### src/rtl/sbqm_pkg.sv
// sbqm_pkg
//   Shared definitions for the multi-teller queue manager: default parameter
//   values, width helper functions and the wait-time divider state encoding.
//   Optional feature macro used by the other files: SBQM_STATS_EN.
package sbqm_pkg;

    localparam int DEF_DEPTH       = 7;
    localparam int DEF_MAX_TELLERS = 3;
    localparam int DEF_T_SERVICE   = 3;
    localparam int DEF_SYNC_STAGES = 2;

    // Occupancy width: holds 0..depth.
    function automatic int cnt_w(input int depth);
        return (depth > 0) ? $clog2(depth + 1) : 1;
    endfunction

    // Teller-count width: holds 0..max_tellers.
    function automatic int tel_w(input int max_tellers);
        return (max_tellers > 0) ? $clog2(max_tellers + 1) : 1;
    endfunction

    // Wait-time width: holds the largest numerator T*(DEPTH+MAX_TELLERS-1),
    // which also bounds every quotient since the divisor is at least 1.
    function automatic int wait_w(input int depth, input int max_tellers, input int t_service);
        int w;
        w = $clog2(t_service * (depth + max_tellers - 1) + 1);
        return (w < 2) ? 2 : w;
    endfunction

    typedef enum logic {
        IDLE = 1'b0,
        DIV  = 1'b1
    } div_state_e;

endpackage

### src/rtl/sbqm_multi_teller_if.sv
// sbqm_multi_teller_if
//   Bundles the sensor/teller inputs and the status outputs of the queue
//   manager.
//   master: door-sensor front-end / display side (drives sensors, tcount, err_clr)
//   slave : sbqm_multi_teller (drives pcount, wtime, flags)
//   With SBQM_STATS_EN defined, served_total and peak_pcount are added.
interface sbqm_multi_teller_if
    import sbqm_pkg::*;
#(
    parameter int DEPTH       = DEF_DEPTH,
    parameter int MAX_TELLERS = DEF_MAX_TELLERS,
    parameter int T_SERVICE   = DEF_T_SERVICE
) ();

    localparam int CW = cnt_w(DEPTH);
    localparam int TW = tel_w(MAX_TELLERS);
    localparam int WW = wait_w(DEPTH, MAX_TELLERS, T_SERVICE);

    logic          sensor_a;
    logic          sensor_b;
    logic [TW-1:0] tcount;
    logic          err_clr;
    logic [CW-1:0] pcount;
    logic [WW-1:0] wtime;
    logic          wtime_valid;
    logic          full;
    logic          empty;
    logic          overflow_err;
    logic          underflow_err;
    logic          teller_err;
`ifdef SBQM_STATS_EN
    logic [15:0]   served_total;
    logic [CW-1:0] peak_pcount;

    modport master (
        output sensor_a, sensor_b, tcount, err_clr,
        input  pcount, wtime, wtime_valid, full, empty,
               overflow_err, underflow_err, teller_err,
               served_total, peak_pcount
    );
    modport slave (
        input  sensor_a, sensor_b, tcount, err_clr,
        output pcount, wtime, wtime_valid, full, empty,
               overflow_err, underflow_err, teller_err,
               served_total, peak_pcount
    );
`else
    modport master (
        output sensor_a, sensor_b, tcount, err_clr,
        input  pcount, wtime, wtime_valid, full, empty,
               overflow_err, underflow_err, teller_err
    );
    modport slave (
        input  sensor_a, sensor_b, tcount, err_clr,
        output pcount, wtime, wtime_valid, full, empty,
               overflow_err, underflow_err, teller_err
    );
`endif

endinterface

### src/rtl/sbqm_wait_calc.sv
// sbqm_wait_calc
//   Computes W = T_SERVICE*(pcount+tcount-1)/tcount with a restoring divider
//   producing one quotient bit per clock (WW clocks per result).
//   Ports:
//     clk, rst       clock, asynchronous active-low reset
//     start          operands changed while IDLE
//     abort          operands changed while busy: drop the division and restart
//     pcount/tcount  current operands (tcount is the registered copy)
//     teller_bad     tcount is zero or above MAX_TELLERS
//     busy           a division is in flight
//     done           one-cycle strobe: result is valid this cycle
//     result         wait time to load when done is high
module sbqm_wait_calc
    import sbqm_pkg::*;
#(
    parameter  int DEPTH       = DEF_DEPTH,
    parameter  int MAX_TELLERS = DEF_MAX_TELLERS,
    parameter  int T_SERVICE   = DEF_T_SERVICE,
    localparam int CW          = cnt_w(DEPTH),
    localparam int TW          = tel_w(MAX_TELLERS),
    localparam int WW          = wait_w(DEPTH, MAX_TELLERS, T_SERVICE),
    localparam int NW          = WW + TW
) (
    input  logic          clk,
    input  logic          rst,
    input  logic          start,
    input  logic          abort,
    input  logic [CW-1:0] pcount,
    input  logic [TW-1:0] tcount,
    input  logic          teller_bad,
    output logic          busy,
    output logic          done,
    output logic [WW-1:0] result
);

    localparam int KW = (WW > 1) ? $clog2(WW) : 1;

    div_state_e    state_q, state_d;
    logic [WW-1:0] quo_q, quo_step;
    logic [TW-1:0] rem_q, rem_step, dvs_q;
    logic [KW-1:0] step_q;
    logic [NW-1:0] numer;
    logic [TW:0]   trial;
    logic          special, load;
    logic [WW-1:0] special_val;

    assign numer       = NW'(T_SERVICE) * (NW'(pcount) + NW'(tcount) - NW'(1));
    assign special     = (pcount == '0) || teller_bad;
    assign special_val = (pcount == '0) ? '0 : '1;
    assign busy        = (state_q == DIV);

    // One restoring step: bring down the next dividend bit, subtract if it fits.
    assign trial = {rem_q, quo_q[WW-1]};

    // NOTE: every signal written in an always_comb gets a default first, so
    // no path leaves it unassigned and no latch is inferred.
    always_comb begin
        rem_step = trial[TW-1:0];
        quo_step = {quo_q[WW-2:0], 1'b0};
        if (trial >= {1'b0, dvs_q}) begin
            rem_step    = TW'(trial - {1'b0, dvs_q});
            quo_step[0] = 1'b1;
        end
    end

    always_comb begin
        state_d = state_q;
        load    = 1'b0;
        done    = 1'b0;
        result  = special_val;
        case (state_q)
            IDLE: begin
                if (start) begin
                    if (special) begin
                        done = 1'b1;
                    end else begin
                        load    = 1'b1;
                        state_d = DIV;
                    end
                end
            end
            DIV: begin
                if (abort) begin
                    if (special) begin
                        done    = 1'b1;
                        state_d = IDLE;
                    end else begin
                        load = 1'b1;
                    end
                end else if (step_q == KW'(WW - 1)) begin
                    done    = 1'b1;
                    result  = quo_step;
                    state_d = IDLE;
                end
            end
            default: state_d = IDLE;
        endcase
    end

    // NOTE: sequential state uses non-blocking assignments so every flop
    // samples the pre-edge values of the others.
    always_ff @(posedge clk or negedge rst) begin
        if (!rst) begin
            state_q <= IDLE;
            quo_q   <= '0;
            rem_q   <= '0;
            dvs_q   <= '0;
            step_q  <= '0;
        end else begin
            state_q <= state_d;
            if (load) begin
                // The numerator's top TW bits are always zero (below the
                // divisor), so they seed the remainder and only WW steps remain.
                rem_q  <= numer[NW-1:WW];
                quo_q  <= numer[WW-1:0];
                dvs_q  <= tcount;
                step_q <= '0;
            end else if (state_q == DIV) begin
                rem_q  <= rem_step;
                quo_q  <= quo_step;
                step_q <= step_q + KW'(1);
            end
        end
    end

endmodule

### src/rtl/sbqm_multi_teller.sv
// sbqm_multi_teller
//   Queue manager for a multi-teller bank. Synchronises the entry/exit door
//   sensors, keeps the occupancy count with full/empty and sticky error flags,
//   and drives an estimated wait time from the sbqm_wait_calc divider.
//   Ports:
//     clk   system clock
//     rst   asynchronous active-low reset
//     bus   sbqm_multi_teller_if.slave: sensor_a/sensor_b/tcount/err_clr in;
//           pcount, wtime, wtime_valid, full, empty, overflow_err,
//           underflow_err, teller_err out
//   Optional: SBQM_STATS_EN adds served_total and peak_pcount on bus.
module sbqm_multi_teller
    import sbqm_pkg::*;
#(
    parameter int DEPTH       = DEF_DEPTH,
    parameter int MAX_TELLERS = DEF_MAX_TELLERS,
    parameter int T_SERVICE   = DEF_T_SERVICE,
    parameter int SYNC_STAGES = DEF_SYNC_STAGES
) (
    input  logic                clk,
    input  logic                rst,
    sbqm_multi_teller_if.slave  bus
);

    localparam int CW = cnt_w(DEPTH);
    localparam int TW = tel_w(MAX_TELLERS);
    localparam int WW = wait_w(DEPTH, MAX_TELLERS, T_SERVICE);

    logic [SYNC_STAGES-1:0] sync_a, sync_b;
    logic                   prev_a, prev_b;
    logic                   entry, leave;

    logic [CW-1:0] pcount_q, pcount_d, pcount_seen;
    logic          full_q, empty_q, ovf_q, udf_q;
    logic          ovf_evt, udf_evt, dec_evt;
    logic [TW-1:0] tcount_q, tcount_seen;
    logic          teller_bad, changed;

    logic          calc_busy, calc_done;
    logic [WW-1:0] calc_result;
    logic [WW-1:0] wtime_q;
    logic          valid_q;

    // Sensor synchronisers; sync_x[0] samples the raw level.
    always_ff @(posedge clk or negedge rst) begin
        if (!rst) begin
            sync_a <= '0;
            sync_b <= '0;
            prev_a <= 1'b0;
            prev_b <= 1'b0;
        end else begin
            sync_a <= {sync_a[SYNC_STAGES-2:0], bus.sensor_a};
            sync_b <= {sync_b[SYNC_STAGES-2:0], bus.sensor_b};
            prev_a <= sync_a[SYNC_STAGES-1];
            prev_b <= sync_b[SYNC_STAGES-1];
        end
    end

    assign entry = sync_a[SYNC_STAGES-1] & ~prev_a;
    assign leave = sync_b[SYNC_STAGES-1] & ~prev_b;

    // Simultaneous entry and exit cancel, even at full or empty.
    always_comb begin
        pcount_d = pcount_q;
        ovf_evt  = 1'b0;
        udf_evt  = 1'b0;
        dec_evt  = 1'b0;
        case ({entry, leave})
            2'b10: begin
                if (full_q) ovf_evt  = 1'b1;
                else        pcount_d = pcount_q + CW'(1);
            end
            2'b01: begin
                if (empty_q) begin
                    udf_evt = 1'b1;
                end else begin
                    pcount_d = pcount_q - CW'(1);
                    dec_evt  = 1'b1;
                end
            end
            default: ;
        endcase
    end

    always_ff @(posedge clk or negedge rst) begin
        if (!rst) begin
            pcount_q    <= '0;
            full_q      <= 1'b0;
            empty_q     <= 1'b1;
            ovf_q       <= 1'b0;
            udf_q       <= 1'b0;
            tcount_q    <= '0;
            pcount_seen <= '0;
            tcount_seen <= '0;
        end else begin
            pcount_q    <= pcount_d;
            full_q      <= (pcount_d == CW'(DEPTH));
            empty_q     <= (pcount_d == '0);
            // A new error event outranks a clear in the same cycle.
            ovf_q       <= ovf_evt | (ovf_q & ~bus.err_clr);
            udf_q       <= udf_evt | (udf_q & ~bus.err_clr);
            tcount_q    <= bus.tcount;
            pcount_seen <= pcount_q;
            tcount_seen <= tcount_q;
        end
    end

    assign teller_bad = (tcount_q == '0) || ({1'b0, tcount_q} > (TW+1)'(MAX_TELLERS));
    assign changed    = (pcount_q != pcount_seen) || (tcount_q != tcount_seen);

    sbqm_wait_calc #(
        .DEPTH       (DEPTH),
        .MAX_TELLERS (MAX_TELLERS),
        .T_SERVICE   (T_SERVICE)
    ) u_wait_calc (
        .clk        (clk),
        .rst        (rst),
        .start      (changed & ~calc_busy),
        .abort      (changed & calc_busy),
        .pcount     (pcount_q),
        .tcount     (tcount_q),
        .teller_bad (teller_bad),
        .busy       (calc_busy),
        .done       (calc_done),
        .result     (calc_result)
    );

    // wtime holds its last result until a new one completes; valid drops as
    // soon as a new computation is kicked off unless it finishes immediately.
    always_ff @(posedge clk or negedge rst) begin
        if (!rst) begin
            wtime_q <= '0;
            valid_q <= 1'b1;
        end else if (calc_done) begin
            wtime_q <= calc_result;
            valid_q <= 1'b1;
        end else if (changed) begin
            valid_q <= 1'b0;
        end
    end

`ifdef SBQM_STATS_EN
    logic [15:0]   served_q;
    logic [CW-1:0] peak_q;

    always_ff @(posedge clk or negedge rst) begin
        if (!rst) begin
            served_q <= '0;
            peak_q   <= '0;
        end else begin
            served_q <= served_q + 16'(dec_evt);
            if (bus.err_clr)          peak_q <= pcount_q;
            else if (pcount_q > peak_q) peak_q <= pcount_q;
        end
    end

    assign bus.served_total = served_q;
    assign bus.peak_pcount  = peak_q;
`endif

    assign bus.pcount        = pcount_q;
    assign bus.full          = full_q;
    assign bus.empty         = empty_q;
    assign bus.overflow_err  = ovf_q;
    assign bus.underflow_err = udf_q;
    assign bus.wtime         = wtime_q;
    assign bus.wtime_valid   = valid_q;
    assign bus.teller_err    = (bus.tcount == '0) ||
                               ({1'b0, bus.tcount} > (TW+1)'(MAX_TELLERS));

endmodule

### src/flat_wrapper.sv
// flat-port wrapper written by rule: the top's interface ports become plain ports
module sbqm_multi_teller_flat import sbqm_pkg::*;
#(
    parameter int DEPTH       = DEF_DEPTH,
    parameter int MAX_TELLERS = DEF_MAX_TELLERS,
    parameter int T_SERVICE   = DEF_T_SERVICE,
    parameter int SYNC_STAGES = DEF_SYNC_STAGES
)
  (clk, rst, bus_sensor_a, bus_sensor_b, bus_tcount, bus_err_clr, bus_pcount, bus_wtime, bus_wtime_valid, bus_full, bus_empty, bus_overflow_err, bus_underflow_err, bus_teller_err);
  sbqm_multi_teller_if #(.DEPTH(DEPTH), .MAX_TELLERS(MAX_TELLERS), .T_SERVICE(T_SERVICE)) bus_i ();
  input  logic clk;
  input  logic rst;
  input wire logic [$bits(bus_i.sensor_a)-1:0] bus_sensor_a;
  input wire logic [$bits(bus_i.sensor_b)-1:0] bus_sensor_b;
  input wire logic [$bits(bus_i.tcount)-1:0] bus_tcount;
  input wire logic [$bits(bus_i.err_clr)-1:0] bus_err_clr;
  output wire logic [$bits(bus_i.pcount)-1:0] bus_pcount;
  output wire logic [$bits(bus_i.wtime)-1:0] bus_wtime;
  output wire logic [$bits(bus_i.wtime_valid)-1:0] bus_wtime_valid;
  output wire logic [$bits(bus_i.full)-1:0] bus_full;
  output wire logic [$bits(bus_i.empty)-1:0] bus_empty;
  output wire logic [$bits(bus_i.overflow_err)-1:0] bus_overflow_err;
  output wire logic [$bits(bus_i.underflow_err)-1:0] bus_underflow_err;
  output wire logic [$bits(bus_i.teller_err)-1:0] bus_teller_err;
  assign bus_i.sensor_a = bus_sensor_a;
  assign bus_i.sensor_b = bus_sensor_b;
  assign bus_i.tcount = bus_tcount;
  assign bus_i.err_clr = bus_err_clr;
  assign bus_pcount = bus_i.pcount;
  assign bus_wtime = bus_i.wtime;
  assign bus_wtime_valid = bus_i.wtime_valid;
  assign bus_full = bus_i.full;
  assign bus_empty = bus_i.empty;
  assign bus_overflow_err = bus_i.overflow_err;
  assign bus_underflow_err = bus_i.underflow_err;
  assign bus_teller_err = bus_i.teller_err;
  sbqm_multi_teller #(.DEPTH(DEPTH), .MAX_TELLERS(MAX_TELLERS), .T_SERVICE(T_SERVICE), .SYNC_STAGES(SYNC_STAGES)) u_core (.clk(clk), .rst(rst), .bus(bus_i));
endmodule
### config.mk
export PLATFORM = ihp-sg13g2
export DESIGN_NAME = sbqm_multi_teller_flat
export DESIGN_NICKNAME = d
export VERILOG_FILES = /design/src/rtl/sbqm_pkg.sv /design/src/rtl/sbqm_multi_teller_if.sv /design/src/rtl/sbqm_wait_calc.sv /design/src/rtl/sbqm_multi_teller.sv /design/src/flat_wrapper.sv
export SDC_FILE = /design/constraint.sdc
export NUM_CORES = 1
export LEC_CHECK = 0
export BUFFER_PORTS_ARGS = -buffer_cell sg13g2_buf_2
export CAP_MARGIN = 20
export CORE_UTILIZATION = 35
export DETAILED_ROUTE_END_ITERATION = 8
export GPL_ROUTABILITY_DRIVEN = 0
export PLACE_DENSITY_LB_ADDON = 0.3
export SLEW_MARGIN = 20
export SYNTH_ARGS = -nofsm -noshare
export SYNTH_HDL_FRONTEND = slang
export SYNTH_HIERARCHICAL = 1
export SYNTH_SLANG_ARGS = --single-unit
### constraint.sdc
create_clock -name clk -period 1.7 [get_ports clk]
set_input_delay 0.17 -clock clk [delete_from_list [all_inputs] [get_ports clk]]
set_output_delay 0.17 -clock clk [all_outputs]
set_load 0.005 [all_outputs]
==> qor.yml, run 1 <==
placed_design:
  post-place-ws_ns: 0.177
  io_buffer_count: 20
  dp_hpwl_um: 3810
timing:
  report.final.slew_viol_count: 0
  final.setup.tns_ns: 0
  worst_slack_ns: 0.228
  clock.fmax_mhz: 679
  slew_headroom: 0.902
  finalSetupViolCount: 0
  hold_viol_final: 0
  fin_crit_sh: 0.866
  finClkSkew_ns: 0.00570
  fin_crit_ns: 1.47
  holdWs_ns: 0.0344
  tightest_slew_ns: 0.246
  drv_fanout: 0
  rsz0062_at_grt: "no"
critical_path:
  r2r_start: "u_core/bus.pcount[0]$_DFF_PN0_"
  endpoint_kind: "flip-flop"
  r2r_slack_ns: 0.23
  worstSetupPathType: "flip-flop to flip-flop"
  timing.rr.end: "u_core/bus.wtime[0]$_DFFE_PN0P_"
  startpoint: "u_core/bus.pcount[0]$_DFF_PN0_"
  cp-endpoint: "u_core/bus.wtime[0]$_DFFE_PN0P_"
  worstPathMaxFanout: 7
  cp.required_ns: 1.81
  arrival_ns: 1.58
  reg2regPathDepth: 8
  startpoint_type: "flip-flop"
cells_and_area:
  layout-drive-gt1-share: 0.160
  nets: 239
  final.fill_count: 594
  syn2layout_area_growth_pct: 9.52
  num_antenna_cells: 0
  final_util: 0.391
drt:
  firstDrtPassIters: 4
  routed-wl-metal3_um: 2360
  drt-metal2-wl_um: 2560
  drt-initial-drc-count: 57
  drcViolationCount: 0
  routed.top_layer: "Metal4"
  wl_metal4_um: 89
  wl_per_cell_um: 21.7
  dr_total_vias: 1409
  ant_nets: 0
  vias_per_cell: 6.10
  wl_um: 5010
logic_synthesis:
  synth_most_common_cell: "dfrbpq_1"
  synth_largest_area_cell: "dfrbpq_1"
  synth_cells: 189
  synth_seq_cells: 39
  yosysSeqAreaShare: 0.548
  synth_area_um2: 3490
  synth_fp_nets: 196
  yosys_warnings: 5
  synth_common_cells: "dfrbpq_1 (39), inv_1 (17), o21ai_1 (16)"
  synth_ff_type: "dfrbpq_1"
  synth_area_leaders: "dfrbpq_1 (55%), xnor2_1 (4.6%), mux2_1 (4.2%)"
  synth.avg_cell_area_um2: 18.5
  synth_top_area_share: 0.548
  ys_types: 31
clocking:
  clkTransAtPathRegs_ns: 0.04
  cts_buffers: 9
  cts.path.max_buffers: 2
  clock_latency_ns: 0.22
  numClockSinks: 39
  ctsHtreeMaxLevel: 3
  post_cts_resize_count: 0
  cts_setup_buffers: 0
  cts-root-buf: "buf_4"
  holdBufCountCts: 0
  cts_tree: "done"
pwr:
  max-vdd-ir-drop_uv: 6230
  p_total_mw: 3.20
  leakage_nw: 392
  power_density_nw_per_um2: 837
floorplanning:
  die_w_um: 135
  die-area_um2: 18200
  initial_utilization: 0.357
  rows: 26
  ioPinCount: 21
  core_area_um2: 9770
  n_tap_cell: 0
  die_h_um: 135
global_route:
  gr-usage-all-layers: 0.0419
  grt_pass1_vias: 1456
  antenna_found_initial: 0
  grt_pass1_wl_um: 8340
  grt_max_degree: 9
  overflow: 0
run:
  maxCapViolations: 0
worst_hold_path:
  hold_path_class: "input pin to flip-flop"
status:
  status: "finished clean"
-- worst max-delay path, stage by stage, from the launching register on --
cell and delay [ns]:
dfrbpq_1 0.25, xnor2_1 0.12, nand3_1 0.11, nor3_2 0.14, nor2b_1 0.09, nor2b_1 0.12
and2_1 0.18, nand2b_2 0.16, mux2_1 0.17
-- through the flow --
step | cells | area, µm²
detailed placement | 221 | 3680
CTS | 231 | 3810
global route | 231 | 3820
floorplan | 189 | 3490
global placement | 221 | 3680
finish | 231 | 3820
-- sequential cells by signal, indices dropped and copies added, names as in the netlist --
name and cells:
u_core/bus.underflow_err 1, u_core/u_wait_calc/rem_q 2, u_core/u_wait_calc/step_q 3, u_core/prev_b 1
u_core/bus.wtime_valid 1, u_core/u_wait_calc/quo_q 5, u_core/bus.pcount 3, u_core/tcount_q 2
u_core/sync_a 2, u_core/sync_b 2, u_core/u_wait_calc/dvs_q 2, u_core/prev_a 1
u_core/tcount_seen 2, u_core/bus.overflow_err 1, u_core/bus.full 1, u_core/pcount_seen 3
u_core/bus.empty 1, u_core/u_wait_calc/busy 1, u_core/bus.wtime 5
-- cells in the final DEF (no fill, tap or decap), types with 3 or more instances in the layout --
master / count
a21o_1: 5
a21oi_1: 12
a22oi_1: 9
buf_1: 17
buf_2: 20
buf_4: 9
dfrbpq_1: 39
inv_1: 18
mux2_1: 8
nand2_1: 9
nand2b_1: 3
nand3_1: 5
nor2_1: 15
nor2b_1: 9
nor3_1: 4
nor3_2: 3
o21ai_1: 16
xnor2_1: 11
-- cell families after synthesis --
logic type / Yosys count / share of synthesized area
compound gates: 45 / 0.132
xor+xnor: 13 / 0.0541
mux: 8 / 0.0416
flops: 39 / 0.548
buf+inv: 22 / 0.0593
simple gates: 62 / 0.165
-- where the power goes --
| part | switching (mW) | internal, mW |
|---|---|---|
| clock | 0.193 | 0.195 |
| combinational | 0.560 | 0.482 |
| sequential | 0.130 | 1.64 |
| total | 0.883 | 2.31 |
-- final cells by class --
| type | instances | area [µm²] | area share |
|---|---|---|---|
| Timing Repair Buffer | 37 | 305 | 0.0798 |
| Sequential cell | 39 | 1910 | 0.500 |
| Clock inverter | 1 | 5.44 | 0.00143 |
| Inverter | 17 | 92.5 | 0.0242 |
| Clock buffer | 9 | 131 | 0.0342 |
| Multi-Input combinational cell | 128 | 1380 | 0.360 |
-- layer usage --
metal   GRT usage  vias up
Metal5          0        -
Metal3     0.0679       13
Metal4          0        0
Metal2      0.103      636
Metal1          -      760
-- worst min path at each step --
stage                                     from                    endpoint  slack (ns)  depth (start not counted)
global route                      bus_sensor_a  u_core/sync_a[0]$_DFF_PN0_       0.004                          1
CTS                               bus_sensor_a  u_core/sync_a[0]$_DFF_PN0_        0.02                          1
floorplan           u_core/sync_a[0]$_DFF_PN0_  u_core/sync_a[1]$_DFF_PN0_        0.18                          0
detailed placement  u_core/sync_b[0]$_DFF_PN0_  u_core/sync_b[1]$_DFF_PN0_        0.18                          0
global placement    u_core/sync_b[0]$_DFF_PN0_  u_core/sync_b[1]$_DFF_PN0_        0.18                          0
finish                            bus_sensor_a  u_core/sync_a[0]$_DFF_PN0_        0.03                          1
Note: power is estimated with default switching activity, not from simulation.
==> inputs of run 2 (changes only) <==
CORE_UTILIZATION = 58   (was 35)
==> qor.yml, run 2 (synthesized netlist as in run 1, its figures left out) <==
clocking:
  cts.path.max_buffers: 2
  ctsHtreeMaxLevel: 3
  numClockSinks: 39
  cts_buffers: 9
  cts-root-buf: "buf_4"
  clock_latency_ns: 0.23
  clkTransAtPathRegs_ns: 0.04
  cts_tree: "done"
timing:
  finalSetupViolCount: 0
  report.final.slew_viol_count: 0
  clock.fmax_mhz: 652
  tightest_slew_ns: 0.284
  fin_crit_sh: 0.902
  drv_fanout: 0
  fin_crit_ns: 1.53
  rsz0062_at_grt: "no"
  final.setup.tns_ns: 0
  finClkSkew_ns: 0.00443
  hold_viol_final: 0
  slew_headroom: 0.887
critical_path:
  timing.rr.end: "u_core/bus.wtime[4]$_DFFE_PN0P_"
  worstPathMaxFanout: 7
  r2r_slack_ns: 0.17
  critPathSlowestCell: "dfrbpq_1"
  worstSetupPathType: "flip-flop to flip-flop"
  cpPeakStageDelay_ns: 0.24
  arrival_ns: 1.64
  startpoint: "u_core/bus.pcount[1]$_DFF_PN0_"
  path_cells: "xnor2_1 -> nand3_1 -> nor3_2 -> nor2b_1 -> nor2b_1 -> and2_1 -> nand2b_1 -> mux2_1"
  crit_top_cell: "nor2b_1"
  crit_buf_inv: 0
  crit_family: "simple AND/OR/NAND/NOR gates"
  endpoint_kind: "flip-flop"
  cp.required_ns: 1.81
  startpoint_type: "flip-flop"
  reg2regPathDepth: 8
  r2r_start: "u_core/bus.pcount[1]$_DFF_PN0_"
drt:
  routed-wl-metal3_um: 2240
  drcViolationCount: 0
  wl_um: 5340
  drt-initial-drc-count: 54
  drt-metal2-wl_um: 2920
  wl_metal4_um: 175
  firstDrtPassIters: 4
  wl_per_cell_um: 23.1
  vias_per_cell: 6.29
  ant_nets: 0
  dr_total_vias: 1454
worst_hold_path:
  min_to: "u_core/sync_b[0]$_DFF_PN0_"
  min_path_cells: 1
  worstHoldStart: "bus_sensor_b"
  hold_path_class: "input pin to flip-flop"
pwr:
  max-vdd-ir-drop_uv: 7140
  p_total_mw: 3.22
  leakage_nw: 151
  power_density_nw_per_um2: 843
cells_and_area:
  layout-drive-gt1-share: 0.160
  nets: 239
  final_common_cell: "dfrbpq_1"
  num_antenna_cells: 0
  final_util: 0.655
  stdcell_count: 231
  most-common-layout-cells: "dfrbpq_1 (39), buf_2 (21), inv_1 (18)"
  syn2layout_area_growth_pct: 9.68
global_route:
  grt_pass1_vias: 1457
  grt_max_degree: 9
  grt_pass1_wl_um: 8780
  antenna_found_initial: 0
  gr-usage-all-layers: 0.0635
  overflow: 0
floorplanning:
  die_w_um: 113
  initial_utilization: 0.597
  rows: 20
  ioPinCount: 21
  die_h_um: 113
  n_tap_cell: 0
  die-area_um2: 12700
  core_area_um2: 5840
placed_design:
  io_buffer_count: 20
  dp_hpwl_um: 4190
  place_inst: 220
status:
  status: "finished clean"
run:
  maxCapViolations: 0
[run 2: report_power, final]
part	total (mW)	internal (mW)	switching, mW
combinational	1.05	0.482	0.569
clock	0.387	0.195	0.192
sequential	1.78	1.64	0.147
[run 2: layer usage]
metal,up-vias,share of wire,track usage
Metal2,655,0.55,0.164
Metal5,-,0,0
Metal3,33,0.42,0.0962
Metal4,0,0.033,0.00229
Metal1,766,-,-
[run 2: stage by stage]
stage	worst slack [ns]	cell area (µm²)	hold WS, ns
final	0.166	3820	0.0322
after global placement	0.277	3670	0.184
after floorplan	0.150	3490	0.184
after detailed placement	0.170	3670	0.184
after global routing	0.0480	3820	0.00364
after CTS	0.157	3810	0.0205
[run 2: how the worst max path moves through the flow]
stage	cells past startpoint	endpoint	slack, ns
CTS	8	u_core/bus.wtime[4]$_DFFE_PN0P_	0.16
global placement	8	u_core/bus.wtime[4]$_DFFE_PN0P_	0.28
global route	8	u_core/bus.wtime[4]$_DFFE_PN0P_	0.05
floorplan	9	u_core/bus.wtime[0]$_DFFE_PN0P_	0.15
detailed placement	8	u_core/bus.wtime[4]$_DFFE_PN0P_	0.17
finish	8	u_core/bus.wtime[4]$_DFFE_PN0P_	0.17
[run 2: final cells by class]
| cell class | count | area [µm²] |
|---|---|---|
| multi-input cells | 128 | 1370 |
| clock buffers | 9 | 131 |
| fillers | 270 | 2020 |
| repair buffers | 37 | 316 |
| clock inverters | 1 | 5.44 |
| flip-flops and latches | 39 | 1910 |
| inverters | 17 | 92.5 |
[run 2: worst reg2reg max path: cells and delay by family (launching register included)]
kind	cells	stage delay, ns
flops	1	0.24
simple gates	6	0.86
xor+xnor	1	0.12
mux	1	0.20
[run 2: timing repair]
action                    4_1_cts  5_1_grt
hold buffers                    0        1
setup buffers                   0        0
hold endpoints to repair        0        1
gates resized for setup         0        0
==> inputs of run 3 (changes only) <==
CELL_PAD_IN_SITES_DETAIL_PLACEMENT = 1   (was default)
CELL_PAD_IN_SITES_GLOBAL_PLACEMENT = 1   (was default)
CORE_UTILIZATION = 47   (was 58)
TNS_END_PERCENT = 100   (was default)
==> qor.yml, run 3 (synthesized netlist as in run 1, its figures left out) <==
floorplanning:
  die_w_um: 121
  ioPinCount: 21
  die_h_um: 121
  core_area_um2: 7110
  initial_utilization: 0.491
  die-area_um2: 14700
  n_tap_cell: 0
  rows: 22
clocking:
  cts.path.max_buffers: 2
  cts-root-buf: "buf_4"
  post_cts_resize_count: 0
  holdBufCountCts: 0
  cts_buffers: 9
  cts_tree: "done"
  clkTransAtPathRegs_ns: 0.04
  ctsHtreeMaxLevel: 3
  numClockSinks: 39
  cts_setup_buffers: 0
  clock_latency_ns: 0.22
placed_design:
  dp_hpwl_um: 5010
  io_buffer_count: 20
  place_area_um2: 3690
  place_inst: 222
critical_path:
  startpoint_type: "flip-flop"
  worstSetupPathType: "flip-flop to flip-flop"
  endpoint_kind: "flip-flop"
  cpPeakStageDelay_ns: 0.25
  worstPathMaxFanout: 7
  arrival_ns: 1.65
  crit_top_cell: "nor2b_1"
  r2r_slack_ns: 0.15
  critPathSlowestCell: "dfrbpq_1"
  path_cells: "xnor2_1 -> nand3_1 -> nor3_2 -> nor2b_1 -> nor2b_1 -> and2_1 -> nand2b_1 -> mux2_1"
  crit_buf_inv: 0
  crit_family: "simple AND/OR/NAND/NOR gates"
  cp.required_ns: 1.80
timing:
  fin_crit_ns: 1.55
  report.final.slew_viol_count: 0
  rsz0062_at_grt: "no"
  slew_headroom: 0.884
  fin_crit_sh: 0.910
  hold_viol_final: 0
  finClkSkew_ns: 0.00402
  finalSetupViolCount: 0
  drv_fanout: 0
  tightest_slew_ns: 0.290
  clock.fmax_mhz: 647
  final.setup.tns_ns: 0
pwr:
  p_total_mw: 3.28
  leakage_nw: 200
  seqPwrFrac: 0.545
  power_density_nw_per_um2: 858
  p_clk_frac: 0.118
  combPwrFrac: 0.337
  p_int_mw: 2.32
  max-vdd-ir-drop_uv: 3420
  switching_share: 0.293
  power_switching_mw: 0.961
drt:
  vias_per_cell: 6.45
  firstDrtPassIters: 4
  ant_nets: 0
  drcViolationCount: 0
  drt-initial-drc-count: 63
  dr_total_vias: 1496
  wl_per_cell_um: 27.6
  wl_um: 6410
cells_and_area:
  layout-drive-gt1-share: 0.155
  final_util: 0.538
  stdcell_count: 232
  finalInstanceArea_um2: 3820
  syn2layout_area_growth_pct: 9.57
  nets: 240
  final_common_cell: "dfrbpq_1"
  most-common-layout-cells: "dfrbpq_1 (39), buf_2 (20), inv_1 (18), buf_1 (18), o21ai_1 (16)"
  num_antenna_cells: 0
run:
  maxCapViolations: 0
global_route:
  grt_max_degree: 9
  antenna_found_initial: 0
  overflow: 0
  grt_pass1_wl_um: 10300
  grt_pass1_vias: 1532
  gr-usage-all-layers: 0.0653
status:
  status: "finished clean"
worst_hold_path:
  hold_path_class: "input pin to flip-flop"
[run 3: changes by cell type in the layout (fill, tap and decap cells not counted)]
cell,change
buf_2,-1
dlygate4sd3_1,-1
buf_1,+3
[run 3: worst reg2reg max path, delay by kind of cell, from the launching register on]
family | cells | stage delay [ns]
xor gates and xnor gates | 1 | 0.12
muxes | 1 | 0.19
and+or+nand+nor | 6 | 0.86
DFF | 1 | 0.25
[run 3: layout make-up]
| type | count | area, µm² |
|---|---|---|
| fillers | 480 | 3280 |
| flip-flops and latches | 39 | 1910 |
| multi-input cells | 128 | 1370 |
| repair buffers | 38 | 312 |
| clock buffers | 9 | 131 |
| inverters | 17 | 92.5 |
| clock inverters | 1 | 5.44 |
[run 3: final timing paths]
check | cells past startpoint | to | startpoint
min in group asynchronous | 1 | u_core/tcount_q[0]$_DFF_PN0_ | rst
min reg2reg | 0 | u_core/sync_a[1]$_DFF_PN0_ | u_core/sync_a[0]$_DFF_PN0_
max reg2reg | 8 | u_core/bus.wtime[4]$_DFFE_PN0P_ | u_core/bus.pcount[0]$_DFF_PN0_
max in group asynchronous | 3 | u_core/bus.wtime[1]$_DFFE_PN0P_ | rst
min | 1 | u_core/sync_b[0]$_DFF_PN0_ | bus_sensor_b
max | 8 | u_core/bus.wtime[4]$_DFFE_PN0P_ | u_core/bus.pcount[0]$_DFF_PN0_
[run 3: through the flow]
step / setup WS [ns] / hold WS [ns]
4_1_cts: 0.166 / 0.0230
3_5_place_dp: 0.170 / 0.186
3_3_place_gp: 0.279 / 0.184
6_report: 0.154 / 0.0339
2_1_floorplan: 0.150 / 0.184
5_1_grt: 0.0569 / 0.00332
[run 3: power groups by stage]
stage / sequential, mW / clock, mW / combinational [mW]
CTS: 1.79 / 0.400 / 1.11
floorplan: 1.81 / 0 / 0.807
detailed placement: 1.80 / 0 / 1.10
global route: 1.82 / 0.436 / 1.23
global placement: 1.78 / 0 / 1.04
finish: 1.79 / 0.388 / 1.10
[run 3: routing by layer]
layer	track usage	up-vias	routed length, µm
Metal1	-	767	-
Metal2	0.182	693	3630
Metal3	0.0901	36	2600
Metal4	0	0	180
Metal5	0	-	0
